===== src/rtl/lsu_ctrl.sv =====
// Handshaked load/store controller: lane alignment, byte strobes, load extension, bus error/timeout.
// Define LSU_MISALIGN_TRAP_EN to trap misaligned requests; otherwise they are aligned down.
module lsu_ctrl #(
   parameter int unsigned DATA_W  = 32,
   parameter int unsigned ADDR_W  = 32,
   parameter int unsigned TIMEOUT = 255
) (
   input  logic              clk,
   input  logic              rst,
   input  logic              req_vld_i,
   output logic              req_rdy_o,
   input  logic              req_load_i,
   input  logic              req_store_i,
   input  logic [1:0]        req_size_i,
   input  logic              req_sign_i,
   input  logic [ADDR_W-1:0] req_addr_i,
   input  logic [DATA_W-1:0] req_wdata_i,
   output logic              rsp_vld_o,
   output logic [DATA_W-1:0] rsp_data_o,
   output logic [1:0]        rsp_exc_o,
   output logic              mem_req_o,
   output logic              mem_we_o,
   output logic [ADDR_W-1:0] mem_addr_o,
   output logic [DATA_W/8-1:0] mem_be_o,
   output logic [DATA_W-1:0] mem_wdata_o,
   input  logic              mem_gnt_i,
   input  logic              mem_rvld_i,
   input  logic [DATA_W-1:0] mem_rdata_i,
   input  logic              mem_err_i
);

   localparam int unsigned NB  = DATA_W / 8;
   localparam int unsigned OFS = $clog2(NB);
   localparam int unsigned CW  = $clog2(TIMEOUT + 1);

   localparam logic [1:0] EXC_OK    = 2'b00;
   localparam logic [1:0] EXC_ILL   = 2'b01;
   localparam logic [1:0] EXC_BUS   = 2'b10;
   localparam logic [1:0] EXC_TMOUT = 2'b11;

   typedef enum logic [1:0] {IDLE, REQ, WAIT, RESP} state_t;

   state_t state, state_nxt;

   logic [CW-1:0]     cnt, cnt_nxt, cnt_inc;
   logic              expired;

   logic              op_store;
   logic [1:0]        size_q;
   logic              sign_q;
   logic [OFS-1:0]    ofs_q;
   logic [ADDR_W-1:0] addr_q;
   logic [NB-1:0]     be_q;
   logic [DATA_W-1:0] wdata_q;
   logic [DATA_W-1:0] rsp_data_q;
   logic [1:0]        rsp_exc_q;

   logic              accept, size_bad, illegal;
   logic [OFS-1:0]    ofs_raw, amask, ofs_use;
   logic [NB-1:0]     bmask;

   logic [DATA_W-1:0] shifted, ext;
   logic              sbit;
   int unsigned       nbits;

   // Request decode: alignment mask, strobe pattern and legality.
   always_comb begin
      ofs_raw = req_addr_i[OFS-1:0];
      amask   = '0;
      for (int unsigned i = 0; i < OFS; i++) begin
         amask[i] = (i < 32'(req_size_i));
      end
      bmask = '0;
      for (int unsigned i = 0; i < NB; i++) begin
         bmask[i] = (i < (32'd1 << req_size_i));
      end
      size_bad = (DATA_W == 32) && (req_size_i == 2'b11);
`ifdef LSU_MISALIGN_TRAP_EN
      ofs_use = ofs_raw;
      illegal = size_bad | (|(ofs_raw & amask));
`else
      ofs_use = ofs_raw & ~amask;
      illegal = size_bad;
`endif
      accept = (state == IDLE) & req_vld_i & (req_load_i ^ req_store_i);
   end

   // Load extraction: shift selected lane down, then sign/zero-extend from the top selected bit.
   always_comb begin
      shifted = mem_rdata_i >> {ofs_q, 3'b000};
      nbits   = 32'd8 << size_q;
      sbit    = 1'b0;
      for (int unsigned b = 0; b < DATA_W; b++) begin
         if (b + 1 == nbits) sbit = shifted[b];
      end
      ext = '0;
      for (int unsigned b = 0; b < DATA_W; b++) begin
         ext[b] = (b < nbits) ? shifted[b] : (sign_q & sbit);
      end
   end

   assign cnt_inc = cnt + 1'b1;
   assign expired = (cnt_inc == CW'(TIMEOUT));

   always_comb begin
      state_nxt = state;
      cnt_nxt   = cnt;
      case (state)
         IDLE: begin
            if (accept) state_nxt = illegal ? RESP : REQ;
         end
         REQ: begin
            if (mem_gnt_i) begin
               state_nxt = WAIT;
               cnt_nxt   = '0;
            end
         end
         WAIT: begin
            cnt_nxt = cnt_inc;
            if (mem_rvld_i || expired) state_nxt = RESP;
         end
         RESP: begin
            state_nxt = IDLE;
         end
         default: begin
            state_nxt = IDLE;
         end
      endcase
   end

   always_ff @(posedge clk or posedge rst) begin
      if (rst) begin
         state <= IDLE;
         cnt   <= '0;
      end else begin
         state <= state_nxt;
         cnt   <= cnt_nxt;
      end
   end

   always_ff @(posedge clk or posedge rst) begin
      if (rst) begin
         op_store   <= 1'b0;
         size_q     <= '0;
         sign_q     <= 1'b0;
         ofs_q      <= '0;
         addr_q     <= '0;
         be_q       <= '0;
         wdata_q    <= '0;
         rsp_data_q <= '0;
         rsp_exc_q  <= EXC_OK;
      end else begin
         if (accept) begin
            op_store <= req_store_i;
            size_q   <= req_size_i;
            sign_q   <= req_sign_i;
            ofs_q    <= ofs_use;
            addr_q   <= {req_addr_i[ADDR_W-1:OFS], {OFS{1'b0}}};
            be_q     <= bmask << ofs_use;
            wdata_q  <= req_wdata_i << {ofs_use, 3'b000};
            if (illegal) begin
               rsp_data_q <= '0;
               rsp_exc_q  <= EXC_ILL;
            end
         end
         // A response arriving on the expiry cycle wins over the timeout.
         if (state == WAIT) begin
            if (mem_rvld_i) begin
               rsp_exc_q  <= mem_err_i ? EXC_BUS : EXC_OK;
               rsp_data_q <= (mem_err_i | op_store) ? '0 : ext;
            end else if (expired) begin
               rsp_exc_q  <= EXC_TMOUT;
               rsp_data_q <= '0;
            end
         end
      end
   end

   assign req_rdy_o   = (state == IDLE);
   assign mem_req_o   = (state == REQ);
   assign mem_we_o    = (state == REQ) & op_store;
   assign rsp_vld_o   = (state == RESP);
   assign mem_addr_o  = addr_q;
   assign mem_be_o    = be_q;
   assign mem_wdata_o = wdata_q;
   assign rsp_data_o  = rsp_data_q;
   assign rsp_exc_o   = rsp_exc_q;

endmodule


===== config.mk =====
export PLATFORM = ihp-sg13g2
export DESIGN_NAME = lsu_ctrl
export DESIGN_NICKNAME = d
export VERILOG_FILES = /design/src/rtl/lsu_ctrl.sv
export SDC_FILE = /design/constraint.sdc
export NUM_CORES = 1
export LEC_CHECK = 0
export ABC_AREA = 0
export ABC_CLOCK_PERIOD_IN_PS = 3950
export BUFFER_PORTS_ARGS = -buffer_cell sg13g2_buf_1
export CAP_MARGIN = 0
export CORE_MARGIN = 35
export CORE_UTILIZATION = 40
export CTS_BUF_LIST = sg13g2_buf_8
export CTS_CLUSTER_DIAMETER = 30
export DETAILED_ROUTE_END_ITERATION = 8
export GPL_ROUTABILITY_DRIVEN = 0
export PLACE_DENSITY = 0.66
export SYNTH_ARGS = -nofsm -noshare
export SYNTH_HDL_FRONTEND = slang
export SYNTH_SLANG_ARGS = --single-unit

===== constraint.sdc =====
create_clock -name clk -period 3.95 [get_ports clk]
set_input_delay 0.1975 -clock clk [delete_from_list [all_inputs] [get_ports clk]]
set_output_delay 0.1975 -clock clk [all_outputs]
set_load 0.03 [all_outputs]

# Yosys cells after proc, flatten, opt, wreduce, memory -nomap -nowiden
# Index checks and enable logic that the tools add are counted.
# word_totals
reg_bits	116
word_cells	191
output_inout_bits	106
# classes
muxes	83
n_bitwise	8
reduce_logical	5
n_addsub	1
n_eq_ne	40
shift	5
magnitude_cmp	38
# ops
op	n
5-bit by 32-bit equality test with 1-bit output (first input constant)	16
5-bit by 32-bit less-than comparator with 1-bit output (first input constant)	16
4-bit by 32-bit equality test with 1-bit output (first input constant)	8
4-bit by 32-bit less-than comparator with 1-bit output (first input constant)	8
32-bit 2-to-1 mux	6
3-bit by 32-bit equality test with 1-bit output (first input constant)	4
1-bit by 32-bit less-than comparator with 1-bit output (first input constant)	4
2-bit by 32-bit less-than comparator with 1-bit output (first input constant)	4
3-bit by 32-bit less-than comparator with 1-bit output (first input constant)	4
2-bit by 32-bit equality test with 1-bit output (first input constant)	2
1-bit 2-to-1 mux	64
1-bit by 32-bit equality test with 1-bit output (first input constant)	1
6-bit by 32-bit equality test with 1-bit output (first input constant)	1
1-bit by 2-bit << shifter with 32-bit output (first input constant)	1
32-bit by 5-bit << shifter with 32-bit output	1
4-bit by 2-bit << shifter with 32-bit output (first input constant)	1
32-bit by 5-bit >> shifter with 32-bit output	1
2-bit 2-to-1 mux	10
8-bit case mux with 2 select lines	1
8-bit by 1-bit adder with 8-bit output (second input constant)	1
8-bit equality test (second input constant)	1
8-bit 2-to-1 mux	1
2-bit case mux with 4 select lines	1
2-bit equality test (second input constant)	3
15 further kinds	20

# Depth between registers and ports, before layout
# Gate-level depths: netlist of the first run.
# depth
depth_word	39
mapped_depth	8
ltp_nobuf	4

# Worst setup path before layout of the first run
# No wires, ideal clock.
# synth_timing
path_type	register to register
startpoint	register state[0]
endpoint	register wdata_q[11], in the netlist mem_wdata_o[11]
arrival_ns	1.056
setup_slack_ns	2.777
required_ns	3.833
synth_period_minus_slack_ns	1.173
path_stages_with_launch	8
cell_sequence	dfrbpq_1 > buf_8 > nor2_1 > nand3_1 > buf_2 > buf_4 > nor2_2 > a21o_1
# synth_via
elab_chain_cells	3
# synth_lines
element	line_no	source
start, declared	43	state_t state, state_nxt;
start signal, assigned	136	state <= state_nxt;
2-bit logical NOT	-	
via req_rdy_o	11	output logic req_rdy_o,
1-bit AND (2 in series)	85	accept = (state == IDLE) & req_vld_i & (req_load_i ^ req_store_i);
end signal, assigned	160	wdata_q <= req_wdata_i << {ofs_use, 3'b000};
end, declared	54	logic [DATA_W-1:0] wdata_q;
# The timed path passes the listed nets, and every way through them passes these cells.
# A chain may end at the register's enable or synchronous reset.

# Worst setup path after layout of the first run
# layout_timing
startpoint	register state[0]
endpoint	register rsp_data_q[26], in the netlist rsp_data_o[26]
# layout_via
elab_chain_cells	7
word_cells_on_any_way	8
classes_between	eq/ne: 1; mux: 4; bitwise: 2; reduce/logical: 1
# layout_lines
element	line_no	source
2-bit logical NOT	85	
1-bit AND (2 in series)	85	
32-bit 2-to-1 mux	153	if (accept) begin
32-bit 2-to-1 mux	171	end else if (expired) begin
32-bit 2-to-1 mux	168	if (mem_rvld_i) begin
32-bit 2-to-1 mux *	167	if (state == WAIT) begin
end signal, assigned	170	rsp_data_q <= (mem_err_i | op_store) ? '0 : ext;
end, declared	55	logic [DATA_W-1:0] rsp_data_q;
# Every way passes the cells marked *; elsewhere a longest branch is shown, timed or not.

==> results of run 1 <==
## stage by stage
stage | instance area, um2 | util, %
6_report | 13490 | 51.91
3_5_place_dp | 12270 | 47.21
4_1_cts | 13490 | 51.91
3_3_place_gp | 12270 | 47.21
5_1_grt | 13490 | 51.91
2_1_floorplan | 10750 | -
## metal layers
metal	global-route usage, %	up-vias
Metal4	0.1016	2
Metal2	15.87	2448
Metal1	-	2652
Metal5	0	-
Metal3	12.89	69
## Yosys cell counts, types with 2 or more instances
| master | count | share of area [%] |
|---|---|---|
| nand2b_1 | 10 | 0.84 |
| o21ai_1 | 37 | 3.1 |
| nor2b_1 | 9 | 0.76 |
| buf_2 | 27 | 2.3 |
| a21oi_1 | 11 | 0.93 |
| nand3b_1 | 27 | 3.2 |
| nor2_1 | 9 | 0.61 |
| a221oi_1 | 2 | 0.27 |
| nor3_1 | 4 | 0.34 |
| and3_1 | 4 | 0.47 |
| a22oi_1 | 19 | 1.9 |
| xor2_1 | 3 | 0.41 |
| a21o_1 | 9 | 1.1 |
| nand3_1 | 25 | 2.1 |
| and2_1 | 12 | 1.0 |
| dfrbpq_1 | 116 | 53 |
| buf_4 | 3 | 0.41 |
| buf_8 | 3 | 0.66 |
| nor4_2 | 2 | 0.41 |
| or2_1 | 16 | 1.4 |
| nand2_1 | 49 | 3.3 |
| inv_1 | 29 | 1.5 |
| buf_1 | 13 | 0.88 |
| nand4_1 | 28 | 2.8 |
| nor3_2 | 2 | 0.30 |
| mux2_1 | 90 | 15 |
## sequential cells by signal, summed over array words and instances, names as in the netlist
signal / cells
size_q: 2
sign_q: 1
state: 2
op_store: 1
mem_addr_o: 30
cnt: 8
mem_be_o: 4
rsp_data_o: 32
rsp_exc_o: 2
mem_wdata_o: 32
ofs_q: 2
## layout make-up
cell class,instances,share of cell area (%)
Clock inverter,12,0.4843
Timing Repair Buffer,272,14.64
Clock buffer,49,8.569
Multi-Input combinational cell,373,32.90
Inverter,29,1.170
Tie cell,2,0.1076
Sequential cell,116,42.13
## worst register-to-register path: stages, from the launching register on
cell and delay [ns]:
dfrbpq_1 0.23, nand3b_1 0.37, or4_1 0.30, a221oi_1 0.15, buf_1 0.19, buf_1 0.19, nand3b_1 0.11
## cell families (layout without fill, tap and decap cells)
group / Yosys count / in the layout / share of synthesized area [%]
and+or+nand+nor: 201 / 201 / 18.04
xor gates and xnor gates: 3 / 3 / 0.4055
AOI/OAI and AO/OA: 78 / 78 / 7.309
buffers and inverters: 75 / 362 / 5.694
other: 1 / 2 / 0.06758
muxes: 91 / 91 / 15.56
DFF: 116 / 116 / 52.92
## worst paths after layout
kind                        startpoint         endpoint  slack, ns
setup / recovery              state[0]   rsp_data_o[26]       2.30
hold / removal              mem_rvld_i     rsp_exc_o[0]       0.07
setup reg to reg              state[0]   rsp_data_o[26]       2.30
hold reg to reg            mem_be_o[0]      mem_be_o[0]       0.28
max in group asynchronous          rst  mem_wdata_o[20]       2.65
min in group asynchronous          rst         state[1]       0.27
## power groups by stage
stage,clock network [mW],logic (mW),registers (mW)
2_1_floorplan,0,0.657,2.96
3_3_place_gp,0,1.59,2.55
3_5_place_dp,0,1.61,2.57
4_1_cts,1.35,1.62,2.57
5_1_grt,1.42,1.72,2.61
6_report,1.34,1.59,2.56
## placed cells by master, fill, tap and decap left out
cell type	synthesis	layout
nand2b_1	10	10
a21oi_1	11	11
and4_1	1	1
a21o_1	9	9
nor2b_1	9	9
mux4_1	1	1
or2_1	16	16
buf_1	13	272
and2_1	12	12
xor2_1	3	3
dfrbpq_1	116	116
and3_1	4	4
a22oi_1	19	19
or3_1	1	1
nand3b_1	27	27
nor4_2	2	2
inv_1	29	41
nor2_1	9	9
nand3_1	25	25
tielo	1	2
nor3_2	2	2
nor2_2	1	1
nand4_1	28	28
or4_1	1	1
nand2_1	49	49
buf_8	3	49
o21ai_1	37	37
mux2_1	90	90
a221oi_1	2	2
nor3_1	4	4
==> results.sh, run 1 <==
export IMPL_tightest_slew_ns=0.4733
export IMPL_cellPowerDensity_mw_per_mm2=407.1
export IMPL_p_leak_nw=863.8
export IMPL_comb_power_share_pct=29.0
export IMPL_placed_cells=792
export IMPL_htreeDepth=5
export IMPL_slew_headroom_pct=81.12
export IMPL_yosysWarnings=1
export IMPL_path_clk_slew_ns=0.02
export IMPL_rr_worst_depth=6
export IMPL_crit_path_top_delay_cell="nand3b_1"
export IMPL_drt_iter0_drc=254
export IMPL_switching_share_pct=30.55
export IMPL_wirelength_mm=30.04
export IMPL_postRouteAntennaNets=0
export IMPL_cp_start_kind="flip-flop"
export IMPL_drv_fanout=1
export IMPL_rsz0062_at_grt="false"
export IMPL_multiInputGateArea_mm2=0.004438
export IMPL_clock_latency_ns=0.30
export IMPL_layout_setup_ws_ns=2.296
export IMPL_critPathKind="reg -> reg"
export IMPL_run_status="complete, but fails checks"
export IMPL_drive_gt1_share_pct=6.331
export IMPL_nFillCells=1482
export IMPL_route_detailed_drc=0
export IMPL_period_share_pct=41.87
export IMPL_overflow=0
export IMPL_io_buffers=210
export IMPL_top_layer="Metal5"
export IMPL_route_metal4_wl_um=344
export IMPL_num_rows=42
export IMPL_path_buf_inv=2
export IMPL_holdBufCountCts=0
export IMPL_finalHoldViolations=0
export IMPL_min_path_type="in -> reg"
export IMPL_wl_per_cell_um=35.22
export IMPL_first_pass_iters=4
export IMPL_syn_area_mm2=0.01074
export IMPL_p_total_mw=5.492
export IMPL_grt_first_pass_wirelength_mm=43.51
export IMPL_grt_total_usage_pct=7.150
export IMPL_syn2layout_area_growth_pct=25.60
export IMPL_setup_violations=0
export IMPL_final_cells=853
export IMPL_antenna_found_initial=0
export IMPL_synth_distinct_cells=32
export IMPL_timing_setup_tns_ns=0
export IMPL_p_int_mw=3.813
export IMPL_ys_ff_latch=116
export IMPL_viasPerCell=6.062
export IMPL_max_stage_delay_ns=0.37
export IMPL_seqPwrFrac_pct=46.6
export IMPL_arrival_ns=1.83
export IMPL_regArea_mm2=0.005683
export IMPL_fp_coreArea_mm2=0.02599
export IMPL_cts_made_buffers=49
export IMPL_cp_num_cells=6
export IMPL_initial_core_util_pct=41.33
export IMPL_critPathMaxFanout=8
export IMPL_metal2Wirelength_mm=14.66
export IMPL_netlist_instances=565
export IMPL_crit_required_ns=4.12
export IMPL_cp_top_family="simple AND/OR/NAND/NOR gates"
export IMPL_wl_metal3_mm=15.03
export IMPL_clk_path_buf_depth=3
export IMPL_end_kind="flip-flop"
export IMPL_clockPowerShare_pct=24.4
export IMPL_cts_tree="done"
export IMPL_post_cts_setup_buffer_count=0
export IMPL_p_sw_mw=1.678
export IMPL_synth_flop_cell="dfrbpq_1"
export IMPL_hold_depth=2
export IMPL_grt_pass1_vias=5632
export IMPL_syn_area_per_cell_um2=19.01
export IMPL_whs_ns=0.06552
export IMPL_max_freq_mhz=604.7
export IMPL_finClkSkew_ns=0.008038
export IMPL_worstPathCellList="nand3b_1, or4_1, a221oi_1, buf_1, buf_1, nand3b_1"
export IMPL_dp_hpwl_mm=24.75
export IMPL_period_needed_ns=1.654
export IMPL_dieArea_mm2=0.05469
export IMPL_dp_slack_ns=2.217
export IMPL_die_width_um=233.9
export IMPL_finalMaxSlewViolations=0
export IMPL_clock_sinks=116
export IMPL_clockRootBuffer="buf_8"
export IMPL_ys_seq_area_share_pct=52.92
export IMPL_cts_resized=0
export IMPL_vias=5171
export IMPL_antenna_cells=0
export IMPL_ir_worst_vdd_v=0.003496
export IMPL_num_tap_cells=0
export IMPL_grt_start_max_net_pins=17
export IMPL_failed_checks="max-fanout violations"
export IMPL_io_pins=213
export IMPL_dieHeight_um=233.9
export IMPL_final_nets=950
export IMPL_maxCapViolCount=0
No activity file was read; power rests on OpenSTA's default activity.
==> run 2, diff against run 1 <==
--- a/config.mk
+++ b/config.mk
@@ -5,8 +5,8 @@
 export SDC_FILE = /design/constraint.sdc
 export NUM_CORES = 1
 export LEC_CHECK = 0
-export ABC_AREA = 0
-export ABC_CLOCK_PERIOD_IN_PS = 3950
+export ABC_AREA = 1
+export ABC_CLOCK_PERIOD_IN_PS = 1600
 export BUFFER_PORTS_ARGS = -buffer_cell sg13g2_buf_1
 export CAP_MARGIN = 0
 export CORE_MARGIN = 35
@@ -15,7 +15,7 @@
 export CTS_CLUSTER_DIAMETER = 30
 export DETAILED_ROUTE_END_ITERATION = 8
 export GPL_ROUTABILITY_DRIVEN = 0
-export PLACE_DENSITY = 0.66
+export PLACE_DENSITY = 0.65
 export SYNTH_ARGS = -nofsm -noshare
 export SYNTH_HDL_FRONTEND = slang
 export SYNTH_SLANG_ARGS = --single-unit
==> constraint.sdc (replaced) <==
create_clock -name clk -period 1.6 [get_ports clk]
set_input_delay 0.08 -clock clk [delete_from_list [all_inputs] [get_ports clk]]
set_output_delay 0.08 -clock clk [all_outputs]
set_load 0.03 [all_outputs]
==> run 2 against run 1 <==
The run still ends with max-fanout violations unresolved. Critical path depth grew 3. Non-clock buffer count rose by 70. Sequential power is 140% higher. Clock skew down 0.00075 ns. Power grew to 2.5 times the previous value. First-iteration DRC count shrank 3.9%. Setup slack worse by 2.1 ns. Core utilization up 2.1 points. Maximum frequency is 14% higher. Sequential share of layout area fell by 3.0 points. Clock power grew 150%. Largest cell class unchanged. Largest power group unchanged.
==> results.sh, run 2 <==
export IMPL_run_status="complete, but fails checks"
export IMPL_failed_checks="max-fanout violations"
export IMPL_grt_first_pass_wirelength_mm=47.09
export IMPL_ir_worst_vdd_v=0.01549
export IMPL_clock_latency_ns=0.30
export IMPL_critPathKind="reg -> reg"
export IMPL_final_nets=1147
export IMPL_ys_seq_area_share_pct=51.77
export IMPL_netlist_instances=691
export IMPL_wl_per_cell_um=31.18
export IMPL_reg2reg_slack_ns=0.15
export IMPL_period_needed_ns=1.451
export IMPL_dieHeight_um=235.7
export IMPL_rr_worst_depth=9
export IMPL_grt_total_usage_pct=7.751
export IMPL_finalHoldViolations=0
export IMPL_synth_most_common_cell="nand2_1"
export IMPL_dp_slack_ns=0.1687
export IMPL_synth_distinct_cells=27
export IMPL_grt_pass1_vias=6270
export IMPL_wirelength_mm=32.73
export IMPL_worstPathCellList="nand2_2, nor2_2, nand3_1, xnor2_1, nand3_1, buf_2, buf_1, nand4_1, nand2_1"
export IMPL_cp_start_kind="flip-flop"
export IMPL_synth_flop_cell="dfrbpq_1"
export IMPL_rsz0062_at_grt="false"
export IMPL_clock_sinks=116
export IMPL_synth_top_cells_by_count="nand2_1 (160), dfrbpq_1 (116), o21ai_1 (103), inv_1 (60), nand4_1 (35)"
export IMPL_clockRootBuffer="buf_8"
export IMPL_viasPerCell=5.665
export IMPL_timing_rr_end="rsp_data_o[28]"
export IMPL_arrival_ns=1.63
export IMPL_dieArea_mm2=0.05554
export IMPL_initial_core_util_pct=40.78
export IMPL_die_width_um=235.7
export IMPL_period_share_pct=90.70
export IMPL_cp_top_family="simple AND/OR/NAND/NOR gates"
export IMPL_ys_ff_latch=116
export IMPL_postRouteAntennaNets=0
export IMPL_drt_iter0_drc=244
export IMPL_syn_area_mm2=0.01098
export IMPL_vias=5948
export IMPL_crit_required_ns=1.78
export IMPL_cts_tree="done"
export IMPL_num_tap_cells=0
export IMPL_cellPowerDensity_mw_per_mm2=952.0
export IMPL_timing_setup_tns_ns=0
export IMPL_crit_path_start="cnt[1]"
export IMPL_crit_path_top_delay_cell="dfrbpq_1"
export IMPL_num_rows=43
export IMPL_slew_headroom_pct=86.90
export IMPL_min_to="state[0]"
export IMPL_cp_num_cells=9
export IMPL_crit_top_cell="nand3_1"
export IMPL_setup_violations=0
export IMPL_io_pins=213
export IMPL_min_path_type="in -> reg"
export IMPL_yosysWarnings=1
export IMPL_io_buffers=210
export IMPL_hold_depth=4
export IMPL_fp_coreArea_mm2=0.02692
export IMPL_grt_start_max_net_pins=17
export IMPL_finalMaxSlewViolations=0
export IMPL_dp_hpwl_mm=25.61
export IMPL_path_buf_inv=2
export IMPL_post_synth_main_area_contributors="dfrbpq_1 (52%), nand2_1 (11%), o21ai_1 (8.5%)"
export IMPL_clk_path_buf_depth=3
export IMPL_drive_gt1_share_pct=7.619
export IMPL_cts_resized=0
export IMPL_first_pass_iters=4
export IMPL_tightest_slew_ns=0.3284
export IMPL_layout_common_cells="buf_1 (287), nand2_1 (160), dfrbpq_1 (116)"
export IMPL_end_kind="flip-flop"
export IMPL_synth_top_area_share_pct=51.77
export IMPL_route_detailed_drc=0
export IMPL_drv_fanout=1
export IMPL_max_freq_mhz=689.1
export IMPL_htreeDepth=5
export IMPL_antenna_found_initial=0
export IMPL_hp_start="mem_gnt_i"
export IMPL_layout_setup_ws_ns=0.1489
export IMPL_antenna_cells=0
export IMPL_maxCapViolCount=0
export IMPL_path_clk_slew_ns=0.03
export IMPL_p_leak_nw=871.5
export IMPL_syn_area_per_cell_um2=15.89
export IMPL_overflow=0
export IMPL_synth_area_leader_cell="dfrbpq_1"
export IMPL_max_stage_delay_ns=0.22
export IMPL_critPathMaxFanout=8
export IMPL_r2r_start="cnt[1]"
export IMPL_cts_made_buffers=49
export IMPL_final_common_cell="buf_1"
export IMPL_syn2layout_area_growth_pct=32.43
export IMPL_finClkSkew_ns=0.007284
[run 2: through the flow]
| stage | cells | util (%) | cell area, um2 | power [mW] | hold WS, ns |
|---|---|---|---|---|---|
| 3_3_place_gp | 944 | 46.84 | 12610 | 10.44 | 0.2674 |
| 3_5_place_dp | 944 | 46.84 | 12610 | 10.48 | 0.2711 |
| 2_1_floorplan | 692 | - | 10990 | 9.036 | 0.1794 |
| 4_1_cts | 1044 | 53.74 | 14470 | 13.88 | 0.0001511 |
| 5_1_grt | 1050 | 54.01 | 14540 | 14.56 | 0.007205 |
| 6_report | 1050 | 54.01 | 14540 | 13.84 | 0.01984 |
[run 2: timing repair]
action                                  in CTS  in global routing
setup buffers                                0                  3
hold buffers                                39                  3
endpoints found under the hold margin       39                  3
endpoints found under the setup margin       0                  1
[run 2: layout make-up]
class	count	area, um2
Clock buffer	49	1156
Inverter	65	375.6
Multi-Input combinational cell	464	4307
Fill cell	1505	12380
Sequential cell	116	5683
Tie cell	2	14.52
Timing Repair Buffer	342	2936
Clock inverter	12	65.32
[run 2: metal layers]
metal / routed length [um] / vias up / GRT usage, %
Metal1: - / 3093 / -
Metal2: 16340 / 2768 / 17.98
Metal3: 15950 / 87 / 13.45
Metal4: 446 / 0 / 0
Metal5: 0 / - / 0
[run 2: logic make-up after synthesis]
family / synth area share, %
buf+inv: 8.926
compound gates: 12.13
other cells: 0.06612
simple gates: 21.29
flops: 51.77
xor+xnor: 0.5289
mux: 5.289
[run 2: worst max path at each step]
stage	to	slack, ns
finish	rsp_data_o[28]	0.15
global route	rsp_data_o[5]	0.005
CTS	rsp_data_o[21]	0.15
detailed placement	rsp_data_o[27]	0.17
global placement	rsp_data_o[22]	0.22
floorplan	cnt[0]	0.30
[run 2: worst min-delay path, stage by stage]
cell and delay, ns:
buf_1 0.05, inv_1 0.04, nand2_1 0.06, nand2_1 0.05
[run 2: power by group]
| group | total (mW) | switching (mW) | internal (mW) |
|---|---|---|---|
| logic | 4.29 | 2.89 | 1.40 |
| clock network | 3.33 | 1.07 | 2.26 |
| registers | 6.22 | 0.491 | 5.73 |
==> run 3, diff against run 2 <==
--- a/config.mk
+++ b/config.mk
@@ -9,13 +9,15 @@
 export ABC_CLOCK_PERIOD_IN_PS = 1600
 export BUFFER_PORTS_ARGS = -buffer_cell sg13g2_buf_1
 export CAP_MARGIN = 0
+export CELL_PAD_IN_SITES_DETAIL_PLACEMENT = 0
+export CELL_PAD_IN_SITES_GLOBAL_PLACEMENT = 1
 export CORE_MARGIN = 35
 export CORE_UTILIZATION = 40
 export CTS_BUF_LIST = sg13g2_buf_8
 export CTS_CLUSTER_DIAMETER = 30
 export DETAILED_ROUTE_END_ITERATION = 8
 export GPL_ROUTABILITY_DRIVEN = 0
-export PLACE_DENSITY = 0.65
+export PLACE_DENSITY_LB_ADDON = 0.1
 export SYNTH_ARGS = -nofsm -noshare
 export SYNTH_HDL_FRONTEND = slang
 export SYNTH_SLANG_ARGS = --single-unit
==> run 3 against run 2 <==
The flow still finishes with violations (max-fanout violations). Final cell count barely moved. First-iteration DRC count shrank 1.2%. Largest cell class unchanged. Setup slack better by 0.039 ns. Maximum frequency rose by 2.7%. Critical endpoint is now mem_addr_o[3]. Sequential cell count unchanged. Clock skew is 0.0042 ns higher. Clock-buffer cell count unchanged. Final area fell by 0.64%. Sequential share of layout area grew 0.25 points. Global-route usage hardly changed. Register-to-register slack improved by 0.04 ns.
==> results.sh, run 3 (synthesis gave the netlist of run 2 again) <==
export IMPL_run_status="complete, but fails checks"
export IMPL_failed_checks="max-fanout violations"
export IMPL_wirelength_mm=32.60
export IMPL_wl_per_cell_um=31.08
export IMPL_tightest_slew_ns=0.3519
export IMPL_maxCapViolCount=0
export IMPL_wl_metal3_mm=14.33
export IMPL_finalMaxSlewViolations=0
export IMPL_seqPwrFrac_pct=45.2
export IMPL_switching_share_pct=32.02
export IMPL_route_detailed_drc=0
export IMPL_clk_path_buf_depth=3
export IMPL_final_nets=1146
export IMPL_crit_required_ns=1.78
export IMPL_drive_gt1_share_pct=6.768
export IMPL_viasPerCell=5.632
export IMPL_dieHeight_um=235.7
export IMPL_clock_latency_ns=0.30
export IMPL_cts_tree="done"
export IMPL_grt_total_usage_pct=7.760
export IMPL_grt_pass1_vias=6238
export IMPL_drv_fanout=1
export IMPL_vias=5908
export IMPL_p_int_mw=9.363
export IMPL_slew_headroom_pct=85.97
export IMPL_num_rows=43
export IMPL_multiInputGateArea_mm2=0.004307
export IMPL_critPathKind="in -> reg"
export IMPL_comb_power_share_pct=30.8
export IMPL_clockRootBuffer="buf_8"
export IMPL_path_clk_slew_ns=0.02
export IMPL_first_pass_iters=4
export IMPL_ir_worst_vdd_v=0.01195
export IMPL_max_freq_mhz=708.1
export IMPL_dp_hpwl_mm=26.37
export IMPL_cellPowerDensity_mw_per_mm2=953.6
export IMPL_cts_made_buffers=49
export IMPL_final_common_cell="buf_1"
export IMPL_critPathMaxFanout=8
export IMPL_post_cts_setup_buffer_count=0
export IMPL_p_sw_mw=4.411
export IMPL_nFillCells=1556
export IMPL_clock_sinks=116
export IMPL_io_buffers=210
export IMPL_route_metal4_wl_um=467
export IMPL_finClkSkew_ns=0.01152
export IMPL_rsz0062_at_grt="false"
export IMPL_initial_core_util_pct=40.78
export IMPL_finalHoldViolations=0
export IMPL_die_width_um=235.7
export IMPL_layout_common_cells="buf_1 (299), nand2_1 (160), dfrbpq_1 (116)"
export IMPL_arrival_ns=1.60
export IMPL_setup_violations=0
export IMPL_dieArea_mm2=0.05554
export IMPL_antenna_found_initial=0
export IMPL_num_tap_cells=0
export IMPL_regArea_mm2=0.005683
export IMPL_antenna_cells=0
export IMPL_clockPowerShare_pct=24.0
export IMPL_htreeDepth=5
export IMPL_p_leak_nw=864.8
export IMPL_syn2layout_area_growth_pct=31.59
export IMPL_period_needed_ns=1.412
export IMPL_cp_start_kind="input pin"
export IMPL_postRouteAntennaNets=0
export IMPL_period_share_pct=88.27
export IMPL_end_kind="flip-flop"
export IMPL_overflow=0
export IMPL_grt_start_max_net_pins=17
export IMPL_grt_first_pass_wirelength_mm=47.35
export IMPL_metal2Wirelength_mm=17.78
export IMPL_fp_coreArea_mm2=0.02692
export IMPL_utilization_pct=53.66
export IMPL_io_pins=213
export IMPL_min_path_type="in -> reg"
export IMPL_drt_iter0_drc=241
export IMPL_timing_setup_tns_ns=0
run 3: metal layers:
| metal | GRT usage [%] | part of all wire [%] |
|---|---|---|
| Metal2 | 19.46 | 55 |
| Metal3 | 12.27 | 44 |
| Metal4 | 0.05486 | 1.4 |
| Metal5 | 0 | 0.049 |
run 3: final cells by class:
cell class / count / share of cell area, %
repair buffers: 341 / 19.68
clock inverters: 12 / 0.4522
multi-input cells: 464 / 29.82
clock buffers: 49 / 8.002
tie cells: 2 / 0.1005
inverters: 65 / 2.600
flip-flops and latches: 116 / 39.34
run 3: metrics by stage:
| stage | instance area, um2 | std cells | hold slack, ns | setup WS, ns | power, mW |
|---|---|---|---|---|---|
| after floorplan | 10990 | 692 | 0.1794 | 0.2953 | 9.036 |
| after global routing | 14440 | 1049 | 0.01482 | 0.05399 | 14.54 |
| after CTS | 14440 | 1049 | 0.002629 | 0.1935 | 13.89 |
| after global placement | 12600 | 950 | 0.2682 | 0.2509 | 10.43 |
| final | 14440 | 1049 | 0.02470 | 0.1877 | 13.77 |
| after detailed placement | 12600 | 950 | 0.2698 | 0.2263 | 10.49 |
run 3: path summary, 6_finish.rpt:
path	startpoint	endpoint	slack, ns	depth (start not counted)
worst max register to register	cnt[0]	rsp_data_o[30]	0.19	9
worst min-delay path	req_wdata_i[3]	mem_wdata_o[3]	0.02	3
worst max-delay path	req_store_i	mem_addr_o[3]	0.19	8
worst min register to register	mem_wdata_o[7]	mem_wdata_o[7]	0.29	2
min in group asynchronous	rst	mem_wdata_o[4]	0.18	3
max in group asynchronous	rst	rsp_data_o[14]	1.03	4
run 3: timing repair:
item	4_1_cts	5_1_grt
hold buffers	38	0
resized for setup	0	0
hold endpoints to repair	38	0
run 3: power by group through the flow:
stage	Combinational (mW)	Sequential (mW)	Clock (mW)
CTS	4.31	6.23	3.35
floorplan	1.86	7.18	0
global route	4.68	6.34	3.52
finish	4.24	6.22	3.31
detailed placement	4.25	6.24	0
global placement	4.22	6.21	0
run 3: worst max-delay path, stage by stage:
cell and delay [ns]:
dlygate4sd3_1 0.34, buf_1 0.09, xor2_1 0.11, nand2_1 0.10
nor2_2 0.19, buf_1 0.19, buf_1 0.27, mux2_1 0.22
